## config.mk

```make
export PLATFORM = asap7
export DESIGN_NAME = alu_exec_stage
export DESIGN_NICKNAME = d
export VERILOG_FILES = /design/src/rtl/alu_pkg.sv /design/src/rtl/alu_core.sv /design/src/rtl/alu_exec_stage.sv
export SDC_FILE = /design/constraint.sdc
export NUM_CORES = 1
export LEC_CHECK = 0
export ABC_CLOCK_PERIOD_IN_PS = 418
export BUFFER_PORTS_ARGS = -buffer_cell BUFx4_ASAP7_75t_R
export CELL_PAD_IN_SITES_DETAIL_PLACEMENT = 0
export CELL_PAD_IN_SITES_GLOBAL_PLACEMENT = 2
export CORE_ASPECT_RATIO = 0.5
export CORE_MARGIN = 1
export CORE_UTILIZATION = 25
export CORNER = BC
export CTS_CLUSTER_DIAMETER = 40
export DETAILED_ROUTE_END_ITERATION = 10
export GPL_TIMING_DRIVEN = 0
export PLACE_DENSITY = 0.57
export SYNTH_ARGS = -nofsm -noshare
export SYNTH_HDL_FRONTEND = slang
export SYNTH_SLANG_ARGS = --single-unit
```

## constraint.sdc

```tcl
# times in ps, capacitances in fF
create_clock -name clk -period 418 [get_ports clk]
set_input_delay 20.9 -clock clk [delete_from_list [all_inputs] [get_ports clk]]
set_output_delay 20.9 -clock clk [all_outputs]
set_load 2 [all_outputs]
```

## src/rtl/alu_pkg.sv

```systemverilog
// Shared definitions for the ALU execute stage: op encodings and the stored result/flag bundle.
package alu_pkg;

    localparam int ALU_WIDTH = 32;

    localparam logic [2:0] ALU_AND    = 3'b000;
    localparam logic [2:0] ALU_OR     = 3'b001;
    localparam logic [2:0] ALU_NOR    = 3'b010;
    localparam logic [2:0] ALU_XOR    = 3'b011;
    localparam logic [2:0] ALU_ADDSUB = 3'b100;

    typedef struct packed {
        logic [ALU_WIDTH-1:0] result;
        logic                 zero;
        logic                 carry;
        logic                 overflow;
        logic                 illegal;
    } alu_res_t;

endpackage

```

## src/rtl/alu_core.sv

```systemverilog
// Purely combinational ALU: applies the alucontrol/addsub pair to two operands and forms all flags.
module alu_core
    import alu_pkg::*;
#(
    parameter int  WIDTH = ALU_WIDTH,
    parameter type res_t = alu_res_t
) (
    input  logic [WIDTH-1:0] a,
    input  logic [WIDTH-1:0] b,
    input  logic [2:0]       alucontrol,
    input  logic             addsub,
    output res_t             res
);

    logic [WIDTH-1:0] bb_s;
    logic [WIDTH:0]   sum_s;
    logic [WIDTH-1:0] result_s;

    // Shared adder: subtraction is a + ~b + 1, so carry=1 means no borrow.
    always_comb begin
        bb_s  = b ^ {WIDTH{addsub}};
        sum_s = {1'b0, a} + {1'b0, bb_s} + {{WIDTH{1'b0}}, addsub};
    end

    // Op select and flag formation; undefined codes yield a zero result with illegal set.
    always_comb begin
        res      = '0;
        result_s = {WIDTH{1'b0}};
        case (alucontrol)
            ALU_AND: result_s = a & b;
            ALU_OR:  result_s = a | b;
            ALU_NOR: result_s = ~(a | b);
            ALU_XOR: result_s = a ^ b;
            ALU_ADDSUB: begin
                result_s     = sum_s[WIDTH-1:0];
                res.carry    = sum_s[WIDTH];
                res.overflow = (a[WIDTH-1] == bb_s[WIDTH-1]) && (sum_s[WIDTH-1] != a[WIDTH-1]);
            end
            default: begin
                result_s    = {WIDTH{1'b0}};
                res.illegal = 1'b1;
            end
        endcase
        res.result = result_s;
        res.zero   = (result_s == {WIDTH{1'b0}});
    end

endmodule

```

## src/rtl/alu_exec_stage.sv

```systemverilog
// Registered ALU execute stage with valid/ready on both sides; an output register plus a skid
// register give full throughput while keeping in_ready a pure register output.
module alu_exec_stage
    import alu_pkg::*;
#(
    parameter int WIDTH = ALU_WIDTH
) (
    input  logic             clk,
    input  logic             reset,
    input  logic             in_valid,
    output logic             in_ready,
    input  logic [WIDTH-1:0] a,
    input  logic [WIDTH-1:0] b,
    input  logic [2:0]       alucontrol,
    input  logic             addsub,
    output logic             out_valid,
    input  logic             out_ready,
    output logic [WIDTH-1:0] result,
    output logic             zero,
    output logic             carry,
    output logic             overflow,
    output logic             illegal
);

    typedef struct packed {
        logic [WIDTH-1:0] result;
        logic             zero;
        logic             carry;
        logic             overflow;
        logic             illegal;
    } stage_res_t;

    stage_res_t new_res_s;
    stage_res_t out_r;
    stage_res_t skid_r;
    logic       out_valid_r;
    logic       skid_full_r;
    logic       acc_s;
    logic       fre_s;

    alu_core #(
        .WIDTH (WIDTH),
        .res_t (stage_res_t)
    ) u_core (
        .a          (a),
        .b          (b),
        .alucontrol (alucontrol),
        .addsub     (addsub),
        .res        (new_res_s)
    );

    // Accept and output-slot-free conditions; in_ready depends only on registered skid state.
    always_comb begin
        acc_s = in_valid && !skid_full_r;
        fre_s = !out_valid_r || out_ready;
    end

    // Output register and skid register; the skid always drains ahead of new ops to keep FIFO order.
    always_ff @(posedge clk or posedge reset) begin
        if (reset) begin
            out_r       <= '0;
            skid_r      <= '0;
            out_valid_r <= 1'b0;
            skid_full_r <= 1'b0;
        end else if (fre_s && skid_full_r) begin
            out_r       <= skid_r;
            out_valid_r <= 1'b1;
            if (acc_s) begin
                skid_r      <= new_res_s;
                skid_full_r <= 1'b1;
            end else begin
                skid_full_r <= 1'b0;
            end
        end else if (fre_s) begin
            if (acc_s) begin
                out_r       <= new_res_s;
                out_valid_r <= 1'b1;
            end else begin
                out_valid_r <= 1'b0;
            end
        end else if (acc_s) begin
            skid_r      <= new_res_s;
            skid_full_r <= 1'b1;
        end else begin
            out_r       <= out_r;
            skid_r      <= skid_r;
            out_valid_r <= out_valid_r;
            skid_full_r <= skid_full_r;
        end
    end

    assign in_ready  = !skid_full_r;
    assign out_valid = out_valid_r;
    assign result    = out_r.result;
    assign zero      = out_r.zero;
    assign carry     = out_r.carry;
    assign overflow  = out_r.overflow;
    assign illegal   = out_r.illegal;

endmodule

```

## asap7_excerpts/config.mk

```make
# Excerpt of asap7/config.mk
# The design's config.mk overrides what is set with ?=.
export DONT_USE_CELLS          = *x1p*_ASAP7* *xp*_ASAP7*
export DONT_USE_CELLS          += SDF* ICG*
export IO_PLACER_H             ?= M4
export IO_PLACER_V             ?= M5
export MIN_ROUTING_LAYER       ?= M2
export MIN_CLK_ROUTING_LAYER   ?= M4
export MAX_ROUTING_LAYER       ?= M7
```

## asap7_excerpts/tech.lef

```lef
# Excerpt of asap7/lef/asap7_tech_1x_201209.lef
LAYER M2
  TYPE ROUTING ;
  DIRECTION HORIZONTAL ;
  WIDTH 0.018 ;
  PITCH 0.045 0.036 ;
END M2
LAYER M3
  TYPE ROUTING ;
  DIRECTION VERTICAL ;
  PITCH 0.036 ;
  WIDTH 0.018 ;
END M3
LAYER M4
  TYPE ROUTING ;
  DIRECTION HORIZONTAL ;
  PITCH 0.048 ;
  WIDTH 0.024 ;
END M4
LAYER M5
  TYPE ROUTING ;
  DIRECTION VERTICAL ;
  PITCH 0.048 ;
  WIDTH 0.024 ;
END M5
LAYER M6
  TYPE ROUTING ;
  DIRECTION HORIZONTAL ;
  PITCH 0.064 ;
  WIDTH 0.032 ;
END M6
LAYER M7
  TYPE ROUTING ;
  DIRECTION VERTICAL ;
  PITCH 0.064 ;
  WIDTH 0.032 ;
  TYPE ROUTING ;
  DIRECTION VERTICAL ;
END M7
# Excerpt of asap7/lef/asap7sc7p5t_28_R_1x_220121a.lef
SITE asap7sc7p5t
  CLASS CORE ;
  SIZE 0.054 BY 0.270 ;
END asap7sc7p5t
```

## asap7_excerpts/setRC.tcl

```tcl
# Excerpt of asap7/setRC.tcl
# Resistance in kohm and capacitance in fF, per um of wire. Final timing uses extracted values instead.
set_layer_rc -layer M2 -resistance 4.62311E-02 -capacitance 1.84542E-01
set_layer_rc -layer M3 -resistance 3.63251E-02 -capacitance 1.53955E-01
set_layer_rc -layer M4 -resistance 2.03083E-02 -capacitance 1.89434E-01
set_layer_rc -layer M5 -resistance 1.93005E-02 -capacitance 1.71593E-01
set_layer_rc -layer M6 -resistance 1.18619E-02 -capacitance 1.76146E-01
set_layer_rc -layer M7 -resistance 1.25311E-02 -capacitance 1.47030E-01
set_wire_rc -signal -resistance 3.23151E-02 -capacitance 1.73323E-01
set_wire_rc -clock -resistance 5.13971E-02 -capacitance 1.44549E-01
```

## asap7_excerpts/cells.lib

```liberty
/* Parts of the Liberty data used for synthesis and timing (excerpt, values as in the source).
   Cells: for some kinds of gate, the type with the most instances after synthesis (run 1). Some
   cells of the worst setup path after synthesis (run 1) are included. Some of that path's arcs have
   their delay table, with only the index points near the path's slews and loads. Of an arc's
   conditions, only those that set its delay on the path are kept. The other tables are samples, cut
   to their first index points. All files have the units and conditions of the first. Everything
   else is left out. */
/* asap7/lib/NLDM/asap7sc7p5t_AO_RVT_FF_nldm_211120.lib.gz */
library (asap7sc7p5t_AO_RVT_FF_nldm_211120) {
  delay_model : table_lookup;
  capacitive_load_unit (1,ff);
  leakage_power_unit : "1pW";
  time_unit : "1ps";
  voltage_unit : "1V";
  nom_temperature : 0;
  nom_voltage : 0.77;
  operating_conditions (PVT_0P77V_0C) {
    process : 1;
    temperature : 0;
    voltage : 0.77;
  }
  lu_table_template (delay_template_7x7_x1) {
    variable_1 : input_net_transition;
    variable_2 : total_output_net_capacitance;
  }
  cell (AO32x1_ASAP7_75t_R) {
    area : 0.11664;
    pin (Y) {
      direction : output;
      function : "(A1 * A2 * A3) + (B1 * B2)";
      timing () {
        related_pin : "A2";
        timing_sense : positive_unate;
        timing_type : combinational;
        when : "(A1 * A3 * B1 * !B2)";
        cell_fall (delay_template_7x7_x1) {
          index_1 ("5, 10");
          index_2 ("1.44, 2.88");
          values ( \
            "22.6815, 26.7646", \
            "23.839, 27.9285" \
          );
        }
      }
    }
    pin (A1) {
      direction : input;
      capacitance : 0.555933;
    }
    pin (A2) {
      direction : input;
      capacitance : 0.469737;
    }
    pin (A3) {
      direction : input;
      capacitance : 0.517448;
    }
    pin (B1) {
      direction : input;
      capacitance : 0.485909;
    }
    pin (B2) {
      direction : input;
      capacitance : 0.443089;
    }
  }
}
/* asap7/lib/NLDM/asap7sc7p5t_INVBUF_RVT_FF_nldm_220122.lib.gz */
library (asap7sc7p5t_INVBUF_RVT_FF_nldm_211120) {
  lu_table_template (delay_template_7x7_x1) {
    variable_1 : input_net_transition;
    variable_2 : total_output_net_capacitance;
  }
  cell (BUFx6f_ASAP7_75t_R) {
    area : 0.1458;
    pin (Y) {
      direction : output;
      function : "A";
      timing () {
        related_pin : "A";
        timing_sense : positive_unate;
        timing_type : combinational;
        cell_fall (delay_template_7x7_x1) {
          index_1 ("5, 10, 20");
          index_2 ("2.88, 5.76, 11.52, 23.04");
          values ( \
            "11.6621, 13.293, 16.0337, 20.8956", \
            "13.3651, 14.9841, 17.745, 22.5971", \
            "16.4406, 18.0847, 20.795, 25.6444" \
          );
        }
      }
    }
    pin (A) {
      direction : input;
      capacitance : 1.33316;
    }
  }
  cell (INVx1_ASAP7_75t_R) {
    area : 0.04374;
    leakage_power () {
      value : 32.6162;
    }
    pin (Y) {
      direction : output;
      function : "!A";
    }
    pin (A) {
      direction : input;
      capacitance : 0.683716;
    }
  }
}
/* asap7/lib/NLDM/asap7sc7p5t_OA_RVT_FF_nldm_211120.lib.gz */
library (asap7sc7p5t_OA_RVT_FF_nldm_211120) {
  power_lut_template (power_template_7x7_x1) {
    variable_1 : input_transition_time;
    variable_2 : total_output_net_capacitance;
  }
  cell (OA211x2_ASAP7_75t_R) {
    area : 0.11664;
    leakage_power () {
      value : 109.87;
    }
    pin (Y) {
      direction : output;
      function : "(A1 * B * C) + (A2 * B * C)";
      internal_power () {
        related_pin : "C";
        when : "(!A1 * A2 * B)";
        rise_power (power_template_7x7_x1) {
          index_1 ("5, 10");
          index_2 ("1.44, 2.88");
          values ( \
            "0.241871, 0.248194", \
            "0.239628, 0.245737" \
          );
        }
      }
    }
    pin (A1) {
      direction : input;
      capacitance : 0.541166;
    }
    pin (A2) {
      direction : input;
      capacitance : 0.570419;
    }
    pin (B) {
      direction : input;
      capacitance : 0.437017;
    }
    pin (C) {
      direction : input;
      capacitance : 0.447261;
    }
  }
}
/* asap7/lib/NLDM/asap7sc7p5t_SIMPLE_RVT_FF_nldm_211120.lib.gz */
library (asap7sc7p5t_SIMPLE_RVT_FF_nldm_250407) {
  lu_table_template (delay_template_7x7) {
    variable_1 : input_net_transition;
    variable_2 : total_output_net_capacitance;
  }
  cell (AND2x2_ASAP7_75t_R) {
    area : 0.08748;
    cell_leakage_power : 91.3895;
    leakage_power () {
      value : 91.3895;
    }
    pin (Y) {
      direction : output;
      function : "(A * B)";
    }
    pin (A) {
      direction : input;
      capacitance : 0.565527;
    }
    pin (B) {
      direction : input;
      capacitance : 0.577011;
    }
  }
  cell (AND3x1_ASAP7_75t_R) {
    area : 0.08748;
    pin (Y) {
      direction : output;
      function : "(A * B * C)";
      timing () {
        related_pin : "B";
        timing_sense : positive_unate;
        timing_type : combinational;
        cell_fall (delay_template_7x7) {
          index_1 ("10, 20");
          index_2 ("0.72, 1.44");
          values ( \
            "12.4947, 14.4225", \
            "15.1641, 17.1399" \
          );
        }
      }
    }
    pin (A) {
      direction : input;
      capacitance : 0.653322;
    }
    pin (B) {
      direction : input;
      capacitance : 0.612447;
    }
    pin (C) {
      direction : input;
      capacitance : 0.645417;
    }
  }
  cell (MAJx2_ASAP7_75t_R) {
    area : 0.13122;
    pin (Y) {
      direction : output;
      function : "(A * B) + (A * C) + (B * C)";
      timing () {
        related_pin : "C";
        timing_sense : positive_unate;
        timing_type : combinational;
        when : "(!A * B)";
        cell_fall (delay_template_7x7) {
          index_1 ("5, 10");
          index_2 ("1.44, 2.88");
          values ( \
            "19.4787, 22.0238", \
            "20.8327, 23.3755" \
          );
        }
      }
    }
    pin (A) {
      direction : input;
      capacitance : 0.660089;
    }
    pin (B) {
      direction : input;
      capacitance : 1.2507;
    }
    pin (C) {
      direction : input;
      capacitance : 1.07706;
    }
  }
  cell (NAND2x1_ASAP7_75t_R) {
    area : 0.08748;
    cell_leakage_power : 73.0228;
    leakage_power () {
      value : 73.0228;
    }
    pin (Y) {
      direction : output;
      function : "(!A) + (!B)";
    }
    pin (A) {
      direction : input;
      capacitance : 1.07898;
    }
    pin (B) {
      direction : input;
      capacitance : 1.08055;
    }
  }
  cell (NOR2x1_ASAP7_75t_R) {
    area : 0.08748;
    pin (Y) {
      direction : output;
      function : "(!A * !B)";
      timing () {
        related_pin : "A";
        timing_sense : negative_unate;
        timing_type : combinational;
        cell_rise (delay_template_7x7) {
          index_1 ("10, 20");
          index_2 ("1.44, 2.88, 5.76");
          values ( \
            "10.0696, 13.8263, 21.2394", \
            "12.0373, 16.2116, 23.694" \
          );
        }
      }
    }
    pin (A) {
      direction : input;
      capacitance : 1.08944;
    }
    pin (B) {
      direction : input;
      capacitance : 1.10419;
    }
  }
  cell (OR3x1_ASAP7_75t_R) {
    area : 0.08748;
    cell_leakage_power : 72.8067;
    leakage_power () {
      value : 72.8067;
    }
    pin (Y) {
      direction : output;
      function : "(A) + (B) + (C)";
    }
    pin (A) {
      direction : input;
      capacitance : 0.653695;
    }
    pin (B) {
      direction : input;
      capacitance : 0.613187;
    }
    pin (C) {
      direction : input;
      capacitance : 0.646268;
    }
  }
  cell (OR4x1_ASAP7_75t_R) {
    area : 0.10206;
    pin (Y) {
      direction : output;
      function : "(A) + (B) + (C) + (D)";
      timing () {
        related_pin : "D";
        timing_sense : positive_unate;
        timing_type : combinational;
        cell_fall (delay_template_7x7) {
          index_1 ("5, 10, 20");
          index_2 ("0.72, 1.44");
          values ( \
            "25.4774, 28.3551", \
            "26.2724, 29.148", \
            "27.7786, 30.6621" \
          );
        }
      }
    }
    pin (A) {
      direction : input;
      capacitance : 0.65693;
    }
    pin (B) {
      direction : input;
      capacitance : 0.613645;
    }
    pin (C) {
      direction : input;
      capacitance : 0.612334;
    }
    pin (D) {
      direction : input;
      capacitance : 0.630443;
    }
  }
  cell (XNOR2x2_ASAP7_75t_R) {
    area : 0.16038;
    pin (Y) {
      direction : output;
      function : "(A * B) + (!A * !B)";
      timing () {
        related_pin : "B";
        timing_sense : non_unate;
        timing_type : combinational;
        cell_rise (delay_template_7x7) {
          index_1 ("10, 20");
          index_2 ("1.44, 2.88");
          values ( \
            "21.748, 24.0141", \
            "24.3823, 26.647" \
          );
        }
      }
    }
    pin (A) {
      direction : input;
      capacitance : 1.08224;
    }
    pin (B) {
      direction : input;
      capacitance : 1.01434;
    }
  }
}
```

Use of the excerpt's cells after synthesis (run 1)
{"cell_type": "INVx1", "count": 115, "total_area_um2": 5.030}
{"cell_type": "OA211x2", "count": 97, "total_area_um2": 11.314}
{"cell_type": "NAND2x1", "count": 92, "total_area_um2": 8.048}
{"cell_type": "AND2x2", "count": 85, "total_area_um2": 7.436}
{"cell_type": "OR3x1", "count": 75, "total_area_um2": 6.561}
{"cell_type": "XNOR2x2", "count": 74, "total_area_um2": 11.868}
{"cell_type": "AND3x1", "count": 43, "total_area_um2": 3.762}
{"cell_type": "NOR2x1", "count": 25, "total_area_um2": 2.187}
{"cell_type": "OR4x1", "count": 11, "total_area_um2": 1.123}
{"cell_type": "MAJx2", "count": 8, "total_area_um2": 1.050}
{"cell_type": "AO32x1", "count": 6, "total_area_um2": 0.700}
{"cell_type": "BUFx6f", "count": 4, "total_area_um2": 0.583}
{"cell_type": "types not in the excerpt (33)", "count": 523, "total_area_um2": 79.490}
{"cell_type": "total", "count": 1158, "total_area_um2": 139.152}

Worst setup path after synthesis (run 1), arc by arc
OpenSTA, ideal clock, no wires.
{"block": "synth_path_start", "path_type": "input to register", "port_arrival_ps": 20.9}
{"cell_type": "BUFx6f", "arc": "A->Y", "edges": "fall->fall", "input_transition_ps": 0.0, "load_cap_fF": 8.68, "arc_delay_ps": 13.0, "t_out_ps": 33.9}
{"cell_type": "BUFx6f", "arc": "A->Y", "edges": "fall->fall", "input_transition_ps": 10.7, "load_cap_fF": 8.78, "arc_delay_ps": 16.7, "t_out_ps": 50.5}
{"cell_type": "NOR2x1", "arc": "A->Y", "edges": "fall->rise", "input_transition_ps": 10.9, "load_cap_fF": 1.58, "arc_delay_ps": 10.6, "t_out_ps": 61.2}
{"cell_type": "AO21x1", "arc": "B->Y", "edges": "rise->rise", "input_transition_ps": 14.9, "load_cap_fF": 2.24, "arc_delay_ps": 17.2, "t_out_ps": 78.3}
{"cell_type": "FAx1", "arc": "B->CON", "edges": "rise->fall", "input_transition_ps": 16.6, "load_cap_fF": 1.65, "arc_delay_ps": 19.4, "t_out_ps": 97.8}
{"cell_type": "OR2x2", "arc": "B->Y", "edges": "fall->fall", "input_transition_ps": 26.9, "load_cap_fF": 1.65, "arc_delay_ps": 22.7, "t_out_ps": 120.5}
{"cell_type": "MAJx2", "arc": "C->Y", "edges": "fall->fall", "input_transition_ps": 9.0, "load_cap_fF": 1.64, "arc_delay_ps": 20.9, "t_out_ps": 141.4}
{"cell_type": "AO32x1", "arc": "A2->Y", "edges": "fall->fall", "input_transition_ps": 9.4, "load_cap_fF": 2.79, "arc_delay_ps": 27.5, "t_out_ps": 168.9}
{"cell_type": "AO221x1", "arc": "B2->Y", "edges": "fall->fall", "input_transition_ps": 18.4, "load_cap_fF": 2.32, "arc_delay_ps": 28.4, "t_out_ps": 197.3}
{"cell_type": "AND3x1", "arc": "B->Y", "edges": "fall->fall", "input_transition_ps": 16.5, "load_cap_fF": 0.63, "arc_delay_ps": 14.0, "t_out_ps": 211.3}
{"cell_type": "OR4x1", "arc": "D->Y", "edges": "fall->fall", "input_transition_ps": 5.9, "load_cap_fF": 0.92, "arc_delay_ps": 26.4, "t_out_ps": 237.7}
{"cell_type": "XNOR2x2", "arc": "B->Y", "edges": "fall->rise", "input_transition_ps": 11.0, "load_cap_fF": 1.08, "arc_delay_ps": 21.4, "t_out_ps": 259.2}
{"cell_type": "OAI21x1", "arc": "A2->Y", "edges": "rise->fall", "input_transition_ps": 7.9, "load_cap_fF": 1.74, "arc_delay_ps": 8.8, "t_out_ps": 268.0}
{"cell_type": "OR5x1", "arc": "C->Y", "edges": "fall->fall", "input_transition_ps": 14.7, "load_cap_fF": 0.61, "arc_delay_ps": 31.0, "t_out_ps": 299.0}
{"cell_type": "OR4x1", "arc": "C->Y", "edges": "fall->fall", "input_transition_ps": 10.7, "load_cap_fF": 2.07, "arc_delay_ps": 31.0, "t_out_ps": 330.0}
{"cell_type": "AOI221x1", "arc": "B1->Y", "edges": "fall->rise", "input_transition_ps": 16.8, "load_cap_fF": 0.62, "arc_delay_ps": 11.5, "t_out_ps": 341.5}
{"block": "synth_capture", "arrival_ps": 341.5, "required_ps": 402.7, "setup_slack_ps": 61.2}

==> key figures, run 1 <==
Run status
  • Status: finished clean

Critical path
  • Worst Path Class, Setup: primary input to flip-flop
  • Critical Path, Cell by Cell: BUFx6f > BUFx6f > NOR2x1 > AO21x1 > FAx1 > OR2x2 > MAJx2 > AO32x1 > AO221x1 > AND3x1 > OR4x1 > XNOR2x2 > OAI21x1 > OR5x1 > OR4x1 > AOI221x1
  • Crit path max fanout: 10
  • Setup slack, reg-to-reg: 189 ps
  • Worst setup EP type: flip-flop
  • FF-to-FF End: skid_r[33]
  • Data required, critical path: 444 ps
  • CP max-delay cell: OR5x1
  • CP delay by family, top: simple AND/OR/NAND/NOR gates
  • Slowest stage delay, CP: 35 ps
  • R2R Path Start: skid_full_r
  • Depth of the most critical reg-to-reg path: 6
  • Crit start category: primary input
  • Arr. time, crit path: 387 ps
  • Buf/Inv on CP: 2

Die
  • Die Height: 18.7 um
  • Core area: 549 um^2
  • Starting density of the core: 25.4%
  • Die area: 661 um^2
  • IO Count: 110
  • Die width: 35.4 um
  • Site row count: 61

Logic synthesis
  • Post-synthesis simple-gate area fraction: 25.1%
  • Post-synthesis adder-cell area fraction: 0.901%
  • Synth async-reset ratio: 100%
  • Post-Syn Instances: 1158
  • Synth area leaders: DFFASRHQNx1 (20%), XNOR2x2 (8.5%), OA211x2 (8.1%)
  • Register area share after synthesis: 20.2%
  • FF+latch count, synth: 74
  • Mean Syn Cell Area: 0.120 um^2
  • Top FF cell, synth: DFFASRHQNx1
  • Largest family of logic cells by synthesized area: compound AO/OA/AOI/OAI gates
  • Mapped Area: 139 um^2
  • Compound-Gate Fraction of Synth Area: 34.8%
  • Count leader, synth: INVx1
  • Yosys cell types: 45
  • Synth warn: 1
  • Synth top area share: 20.2%
  • Post-synthesis xor/xnor area fraction: 10.4%
  • Top post-synthesis cells by count: INVx1 (115), OA211x2 (97), NAND2x1 (92)
  • Area leader, netlist: DFFASRHQNx1

Final layout
  • FF+latch area: 28.1 um^2
  • Multi-input gate area: 99.0 um^2
  • Layout filler cell count: 2632
  • Design area: 158 um^2
  • Area Growth Syn to Fin: 13.9%
  • Share of cells above drive strength 1: 41.6%
  • ANT cells: 0
  • Final core occ: 28.9%
  • Nets: 1401

Clocking
  • Clock slew at reported path FFs: 11 ps
  • CTS sink count: 74
  • Clk Latency, worst-skew pair: 41 ps
  • CTS tree: built
  • CTS buffer count: 9
  • H-tree Lvls: 3
  • Clock buffer depth: 2
  • PostCTS Resize Cnt: 0
  • Root buffer cell: BUFx8
  • Post-CTS setup buffers: 0

Power
  • PwrDens: 8170 nW/um^2
  • Peak supply drop: 2.16 mV
  • Total power: 1290 uW
  • Pleak: 0.0934 uW

Placement
  • Cell Area, Placed: 156 um^2
  • Gp weighted congestion: 0.584
  • Hpwl dp: 3730 um
  • I/O Buffers: 84

Global route
  • GRT overflow: 0
  • First-pass GRT wire length: 6670 um
  • Gr usage total: 8.28%
  • Largest net degree at the start of global routing: 41
  • Vias in the first global route: 10700

Timing
  • Fmax: 2760 MHz
  • Hold Vio Cnt, Final: 0
  • Max-slew headroom: 63.0%
  • Finish-stage setup viols: 0
  • Worst-margin pin slew: 118 ps
  • Skew final: 2.04 ps
  • Min Tclk post-route: 362 ps
  • Crit share post-route: 86.6%
  • RSZ-0062 raised after global routing: false
  • Setup_tns: 0 ps
  • Slew Limit Fails: 0

Detailed routing
  • Final wirelength: 4640 um
  • Avg Vias per Cell: 8.06
  • M4 routed WL: 349 um
  • Drt wl/cell: 3.12 um
  • Via count: 12000
  • First DRT Iteration DRCs: 322
  • # DRC: 0
  • Wire length on M3: 2070 um
  • ANT nets after route: 0
  • WL M2: 2100 um
  • First-pass detailed-route iteration total: 4

Flow run
  • Max-cap violations: 0

Min path
  • Hold crit path type: primary input to asynchronous set/reset pin
registers in the layout, summed over array words and instances, names as in the netlist:
signal and flops:
carry 1, illegal 1, out_valid 1, overflow 1, result 32, skid_full_r 1
skid_r 36, zero 1
per-stage QoR:
stage               hold WS (ps)  cells  setup slack [ps]
floorplan                   25.4   1231              61.2
global placement            37.7   1468              12.6
detailed placement          37.8   1469              12.3
CTS                         11.8   1486              53.5
global route                11.1   1486              42.5
finish                      11.5   1486              56.2
cell type report:
| type | count | share of cell area (%) |
|---|---|---|
| tap | 153 | 2.82 |
| inverter | 117 | 3.26 |
| clock buffer | 16 | 1.68 |
| tie | 74 | 2.04 |
| timing repair buffer | 86 | 5.66 |
| sequential | 74 | 17.7 |
| multi-input combinational | 879 | 62.5 |
| buffer | 87 | 4.34 |
routing by layer:
layer | global-route usage (%) | share of wire, %
M2 | 21.0 | 45
M3 | 15.6 | 45
M4 | 2.13 | 7.5
M5 | 1.70 | 2.6
M6 | 0 | 0
M7 | 0 | 0
cells by family after synthesis:
kind of cell	Yosys count
AO/OA/AOI/OAI	403
other	1
XOR/XNOR	90
flip-flops	74
buffers and inverters	204
AND/OR/NAND/NOR	377
adder cells (fa/ha/maj)	9
layout by cell type, fill, tap and decap left out, types with 14 or more instances in the layout:
cell / instances
OA211x2: 97
AOI21x1: 37
OR2x2: 16
INVx1: 114
NOR2x1: 25
NAND2x1: 92
BUFx2: 72
TIEHIx1: 74
OR3x1: 75
DFFASRHQNx1: 74
OA21x2: 44
OAI21x1: 45
BUFx4: 84
XOR2x2: 14
AND2x2: 85
NAND3x1: 19
AO221x1: 48
BUFx3: 14
XNOR2x2: 74
AO21x1: 74
AND3x1: 43
timing repair:
| action | CTS | global route |
|---|---|---|
| setup endpoints to repair | 0 | 0 |
| endpoints found under the hold margin | 1 | 0 |
| hold buffers | 1 | 0 |
where the power goes:
part / switching (uW) / internal [uW] / total, uW
logic: 346 / 337 / 684
clock network: 95.4 / 165 / 260
registers: 38.7 / 312 / 351
total: 480 / 814 / 1290
worst max-delay path by stage:
stage | slack, ps | depth (start not counted) | to | from
floorplan | 61 | 16 | zero | addsub
global placement | 13 | 16 | zero | addsub
detailed placement | 12 | 16 | zero | addsub
CTS | 54 | 16 | zero | addsub
global route | 42 | 16 | zero | addsub
finish | 56 | 16 | zero | addsub
(Power assumes the default switching activity.)
==> inputs of run 2 (changes only) <==
--- a/config.mk
+++ b/config.mk
@@ -12,3 +12,2 @@
 export CORE_ASPECT_RATIO = 0.5
-export CORE_MARGIN = 1
 export CORE_UTILIZATION = 25
==> constraint.sdc (replaced) <==
# times in ps, capacitances in fF
create_clock -name clk -period 418 [get_ports clk]
set_input_delay 0 -clock clk [delete_from_list [all_inputs] [get_ports clk]]
set_output_delay 0 -clock clk [all_outputs]
set_load 2 [all_outputs]
==> run 2 against run 1 <==
Against the previous run: maximum frequency grew 5.1%; combinational power is essentially flat; cell count grew 0.27%; flip-flop and latch count is the same; worst hold slack lost 9.5 ps; core utilization grew 0.053 points; clock power is essentially flat; design area grew 0.18%; critical path type unchanged; first-iteration DRC count shrank 1.9%; global-route usage is essentially flat; register-to-register slack is essentially flat; die area is the same.
==> key figures, run 2 (synthesis results as in run 1) <==
Detailed routing
  • Final wirelength: 4650 um (+0.26%)
  • First DRT Iteration DRCs: 316 (-1.9%)
  • ANT nets after route: 0 (unchanged)
  • Via count: 12100 (+0.76%)
  • Drt wl/cell: 3.12 um (about the same)
  • # DRC: 0 (unchanged)
  • Avg Vias per Cell: 8.10 (+0.49%)
  • First-pass detailed-route iteration total: 4 (unchanged)

Timing
  • RSZ-0062 raised after global routing: false
  • Worst setup margin: 73.9 ps (+17.7 ps)
  • Setup_tns: 0 ps (unchanged)
  • Slew Limit Fails: 0 (unchanged)
  • Max-slew headroom: 62.8% (-0.16 points)
  • Final Hold Slack: 1.90 ps (-9.55 ps)
  • Min Tclk post-route: 344 ps (-17.7 ps)
  • Fmax: 2910 MHz (+5.1%)
  • Skew final: 2.22 ps (+0.183 ps)
  • Hold Vio Cnt, Final: 0 (unchanged)
  • Worst-margin pin slew: 119 ps (+0.528 ps)
  • Finish-stage setup viols: 0 (unchanged)
  • Crit share post-route: 82.3% (-4.2 points)

Clocking
  • Clock buffer depth: 2 (unchanged)
  • CTS buffer count: 9 (unchanged)
  • CTS sink count: 74 (unchanged)
  • CTS tree: built
  • Clk Latency, worst-skew pair: 41 ps (about the same)
  • Clock slew at reported path FFs: 12 ps (about the same)
  • H-tree Lvls: 3 (unchanged)
  • Root buffer cell: BUFx8
  • Post-CTS setup buffers: 0 (unchanged)

Critical path
  • Worst setup EP type: flip-flop
  • Arr. time, crit path: 369 ps (-18 ps)
  • Setup slack, reg-to-reg: 188 ps (about the same)
  • Worst Path Class, Setup: primary input to flip-flop
  • Data required, critical path: 443 ps (about the same)
  • Depth of the most critical reg-to-reg path: 6 (unchanged)
  • Crit path max fanout: 10 (unchanged)
  • Crit start category: primary input

Final layout
  • Largest Register: skid_r
  • Nets: 1405 (+0.29%)
  • Number of flip-flops in the largest register: 36 (unchanged)
  • Commonest non-fill, non-tap cell in the layout: INVx1
  • Share of cells above drive strength 1: 41.7% (+0.17 points)
  • ANT cells: 0 (unchanged)
  • Area Growth Syn to Fin: 14.1%
  • Most frequent cells in the layout: INVx1 (114), OA211x2 (97), NAND2x1 (92), AND2x2 (85), BUFx4 (84)

Global route
  • Largest net degree at the start of global routing: 41 (unchanged)
  • Vias in the first global route: 10700 (+0.19%)
  • GRT overflow: 0 (unchanged)
  • First-pass GRT wire length: 6670 um (about the same)
  • Gr usage total: 8.29% (about the same)

Run status
  • Status: finished clean

Die
  • IO Count: 110 (unchanged)
  • Die width: 35.4 um (unchanged)
  • Starting density of the core: 25.4% (unchanged)
  • Die Height: 18.7 um (unchanged)
  • Die area: 661 um^2 (unchanged)
  • Core area: 549 um^2 (unchanged)
  • Site row count: 61 (unchanged)

Placement
  • I/O Buffers: 84 (unchanged)
  • Hpwl dp: 3730 um (unchanged)
  • Gp weighted congestion: 0.584 (unchanged)
  • Worst slack at placement: 33.2 ps (+20.9 ps)

Power
  • PwrDens: 8160 nW/um^2 (about the same)
  • Pleak: 0.0936 uW (+0.19%)
  • Peak supply drop: 2.17 mV (+0.24%)

Flow run
  • Max-cap violations: 0 (unchanged)

Min path
  • Hold crit path type: primary input to asynchronous set/reset pin
run 2: cell types whose count changed in the layout (fill, tap and decap cells not counted):
cell	change
BUFx2	+4
run 2: final cells by class:
class / instances / area [um^2]
Sequential cell: 74 / 28.1
Buffer: 87 / 6.88
Tie cell: 74 / 3.24
Multi-Input combinational cell: 879 / 99.0
Clock buffer: 16 / 2.67
Tap cell: 153 / 4.46
Inverter: 117 / 5.16
Timing Repair Buffer: 90 / 9.26
Fill cell: 2629 / 390
run 2: critical path: stages:
cell and delay (ps):
BUFx6f 12, BUFx6f 21, NOR2x1 12, AO21x1 18, FAx1 21, OR2x2 24
MAJx2 22, AO32x1 32, AO221x1 34, AND3x1 16, OR4x1 27, XNOR2x2 22
OAI21x1 13, OR5x1 35, OR4x1 35, AOI221x1 13
run 2: report_power, final:
part | switching [uW] | internal (uW)
logic | 347 | 338
registers | 38.8 | 312
clock network | 95.8 | 165
total | 481 | 815
run 2: path summary, 6_finish.rpt:
kind | start | to
worst max-delay path | addsub | zero
worst min-delay path | reset | result[5]
worst max register to register | skid_full_r | skid_r[33]
worst min register to register | result[21] | result[21]
max in group asynchronous | reset | result[22]
min in group clk | alucontrol[2] | skid_r[5]
run 2: metrics by stage:
step,cell area [um^2],utilization (%),total power (uW),instances
2_1_floorplan,142,-,883,1231
3_3_place_gp,155,28.3,1040,1468
3_5_place_dp,156,28.4,1040,1469
4_1_cts,159,28.9,1300,1490
5_1_grt,159,28.9,1340,1490
6_report,159,28.9,1300,1490
run 2: per-layer routing:
layer  up-vias  track usage (%)  wire (um)
M2        6890             21.0       2100
M7           -                0          0
M5           0             1.68        121
M1        4415                -          -
M3         648             15.6       2070
M4         119             2.13        356
M6           0                0          0
run 2: timing repair:
item | 4_1_cts | 5_1_grt
gates resized for setup | 0 | 0
hold endpoints to repair | 36 | 0
hold buffers | 5 | 0
==> inputs of run 3 (changes only) <==
Settings changed: ABC_AREA set to 1, ABC_CLOCK_PERIOD_IN_PS 418 to 330, PLACE_DENSITY 0.57 to 0.58.
Clock period 418 ps to 330 ps, I/O delays scaled along.
==> run 3 against run 2 <==
Against the previous run: register-to-register slack worse by 150 ps; cell count hardly changed; critical path depth is 4 higher; clock skew is 0.69 ps higher; combinational power is 94% higher; non-clock buffer count is 25 lower; highest routed layer unchanged.
==> key figures, run 3 <==
Critical path
  • CP max-delay cell: FAx1
  • Arr. time, crit path: 332 ps (-37 ps)
  • Slowest stage delay, CP: 33 ps (-2 ps)
  • Crit start category: primary input
  • CP delay by family, top: simple AND/OR/NAND/NOR gates
  • Buf/Inv on CP: 5 (+3)
  • Worst Path Class, Setup: primary input to flip-flop
  • Data required, critical path: 366 ps (-78 ps)
  • Critical Path, Cell by Cell: BUFx12f > BUFx12f > BUFx12f > XOR2x2 > INVx1 > FAx1 > INVx1 > NAND2x1 > AND3x1 > NOR2x1 > NAND2x1 > NOR2x1 > NAND3x1 > NOR2x1 > NAND2x1 > NOR2x1 > NAND2x1 > NOR3x1 > AOI21x1 > OAI21x1
  • Crit path max fanout: 10 (unchanged)
  • Worst setup EP type: flip-flop

Timing
  • Fmax: 3370 MHz
  • Skew final: 2.92 ps (+0.693 ps)
  • Max-slew headroom: 72.4% (+9.6 points)
  • Min Tclk post-route: 296 ps
  • Worst-margin pin slew: 88.4 ps (-30.6 ps)
  • Hold Vio Cnt, Final: 0 (unchanged)
  • Setup_tns: 0 ps (unchanged)
  • Finish-stage setup viols: 0 (unchanged)
  • Slew Limit Fails: 0 (unchanged)
  • RSZ-0062 raised after global routing: false
  • Crit share post-route: 89.8%

Clocking
  • CTS tree: built
  • CTS buffer count: 9 (unchanged)
  • Clock slew at reported path FFs: 12 ps (about the same)
  • Clock buffer depth: 2 (unchanged)
  • Clk Latency, worst-skew pair: 42 ps (about the same)
  • H-tree Lvls: 3 (unchanged)
  • Root buffer cell: BUFx8
  • CTS sink count: 74 (unchanged)

Logic synthesis
  • Mapped Area: 131 um^2 (-6.0%)
  • Yosys cell types: 35 (-22%)
  • Count leader, synth: INVx1
  • Synth area leaders: DFFASRHQNx1 (21%), OAI21x1 (11%), NOR2x1 (9.4%)
  • FF+latch count, synth: 74 (unchanged)
  • Top post-synthesis cells by count: INVx1 (164), NOR2x1 (140), AO21x1 (124)
  • Register area share after synthesis: 21.4% (+1.3 points)
  • Synth async-reset ratio: 100% (unchanged)
  • Top FF cell, synth: DFFASRHQNx1
  • Post-Syn Instances: 1144 (-1.2%)
  • Area leader, netlist: DFFASRHQNx1
  • Synth top area share: 21.4% (+1.3 points)
  • Synth warn: 1 (unchanged)
  • Mean Syn Cell Area: 0.114 um^2 (-4.8%)

Power
  • Pleak: 0.0866 uW (-7.4%)
  • PwrDens: 15500 nW/um^2 (+90%)
  • Peak supply drop: 5.02 mV (+130%)
  • Total power: 2360 uW (+82%)

Detailed routing
  • # DRC: 0 (unchanged)
  • M4 routed WL: 141 um (-60%)
  • Avg Vias per Cell: 6.86 (-15%)
  • Drt wl/cell: 2.54 um (-19%)
  • WL M2: 1800 um (-14%)
  • ANT nets after route: 0 (unchanged)
  • Final wirelength: 3780 um (-19%)
  • First DRT Iteration DRCs: 166 (-47%)
  • Via count: 10200 (-15%)
  • Wire length on M3: 1730 um (-17%)
  • First-pass detailed-route iteration total: 4 (unchanged)

Flow run
  • Max-cap violations: 0 (unchanged)

Global route
  • Gr usage total: 7.32% (-0.97 points)
  • First-pass GRT wire length: 5570 um (-17%)
  • Largest net degree at the start of global routing: 36 (-12%)
  • Vias in the first global route: 9603 (-11%)
  • GRT overflow: 0 (unchanged)

Placement
  • Gp weighted congestion: 0.560 (-4.1%)
  • Cell Area, Placed: 149 um^2 (-4.3%)
  • Hpwl dp: 3140 um (-16%)
  • I/O Buffers: 98 (+17%)

Final layout
  • Largest Register: skid_r
  • Nets: 1409 (+0.28%)
  • Area Growth Syn to Fin: 16.4%
  • FF+latch area: 28.1 um^2 (unchanged)
  • Multi-input gate area: 91.0 um^2 (-8.2%)
  • Share of cells above drive strength 1: 27.8% (-14 points)
  • Design area: 152 um^2 (-4.1%)
  • Layout filler cell count: 2564 (-2.5%)
  • Commonest non-fill, non-tap cell in the layout: INVx1
  • Number of flip-flops in the largest register: 36 (unchanged)
  • Most frequent cells in the layout: INVx1 (163), NOR2x1 (140), AO21x1 (124), NAND2x1 (120), OAI21x1 (120)
  • Final core occ: 29.6% (+0.68 points)
  • ANT cells: 0 (unchanged)

Die
  • Die Height: 18.2 um (-2.7%)
  • Die area: 624 um^2 (-5.5%)
  • Core area: 514 um^2 (-6.3%)
  • Site row count: 59 (-3.3%)
  • Die width: 34.4 um (-2.9%)
  • IO Count: 110 (unchanged)
  • Starting density of the core: 25.4% (+0.080 points)

Run status
  • Status: finished clean

Min path
  • Hold crit path type: primary input to flip-flop
==> run 3: area by class of cell <==
| type | instances | share of cell area (%) |
|---|---|---|
| inverters | 174 | 5.10 |
| plain buffers | 44 | 2.66 |
| clock inverters | 2 | 0.115 |
| well taps | 148 | 2.83 |
| repair buffers | 108 | 7.37 |
| multi-input cells | 851 | 59.7 |
| tie cells | 74 | 2.13 |
| flip-flops and latches | 74 | 18.4 |
| clock buffers | 14 | 1.66 |
==> run 3: cells by family (layout without fill, tap and decap cells) <==
group	after synthesis	in the layout	share of synthesized area, %
other	1	74	0.0334
XOR/XNOR	77	77	9.58
flip-flops	74	74	21.4
AO/OA/AOI/OAI	380	380	31.7
AND/OR/NAND/NOR	391	391	27.9
buffers and inverters	218	342	9.03
adder cells (fa/ha/maj)	3	3	0.357
==> run 3: metrics by stage <==
stage	instances	worst slack, ps	hold slack (ps)
after floorplan	1217	41.2	-4.35
after global placement	1463	-16.3	12.6
final	1489	33.5	4.13
after global routing	1489	8.48	4.16
after detailed placement	1465	-12.7	12.9
after CTS	1489	29.1	2.89
==> run 3: repair_timing <==
| action | CTS | global route |
|---|---|---|
| endpoints found under the hold margin | 16 | 0 |
| hold buffers | 8 | 0 |
| resized for setup | 0 | 0 |
| setup buffers | 0 | 0 |
| endpoints found under the setup margin | 0 | 0 |
==> run 3: report_power, final <==
part,switching (uW),total (uW),leakage (uW),internal [uW]
Combinational,721,1330,0.0758,612
Clock,131,336,0.00238,205
Sequential,124,696,0.00844,572
Total,976,2360,0.0866,1390
==> run 3: tightest hold or removal path, stage by stage <==
cell and delay [ps]:
BUFx2 10, BUFx4 18, NOR2x1 10, OAI21x1 6, BUFx2 13
==> run 3: worst paths after layout <==
check | from | endpoint | slack [ps] | depth (start not counted)
min | in_valid | out_valid | 4 | 5
max in group asynchronous | reset | skid_r[26] | 252 | 7
max reg2reg | skid_full_r | result[2] | 37 | 8
max | addsub | zero | 34 | 20
min reg2reg | result[8] | result[8] | 38 | 1
min in group asynchronous | reset | result[18] | 7 | 5
==> run 3: layer usage <==
layer	up-vias	GRT usage [%]	share of wire, %
M7	-	0	0
M6	0	0	0
M5	0	1.70	2.9
M4	107	0.736	3.7
M3	367	14.2	46
M2	5757	19.0	48
M1	3979	-	-
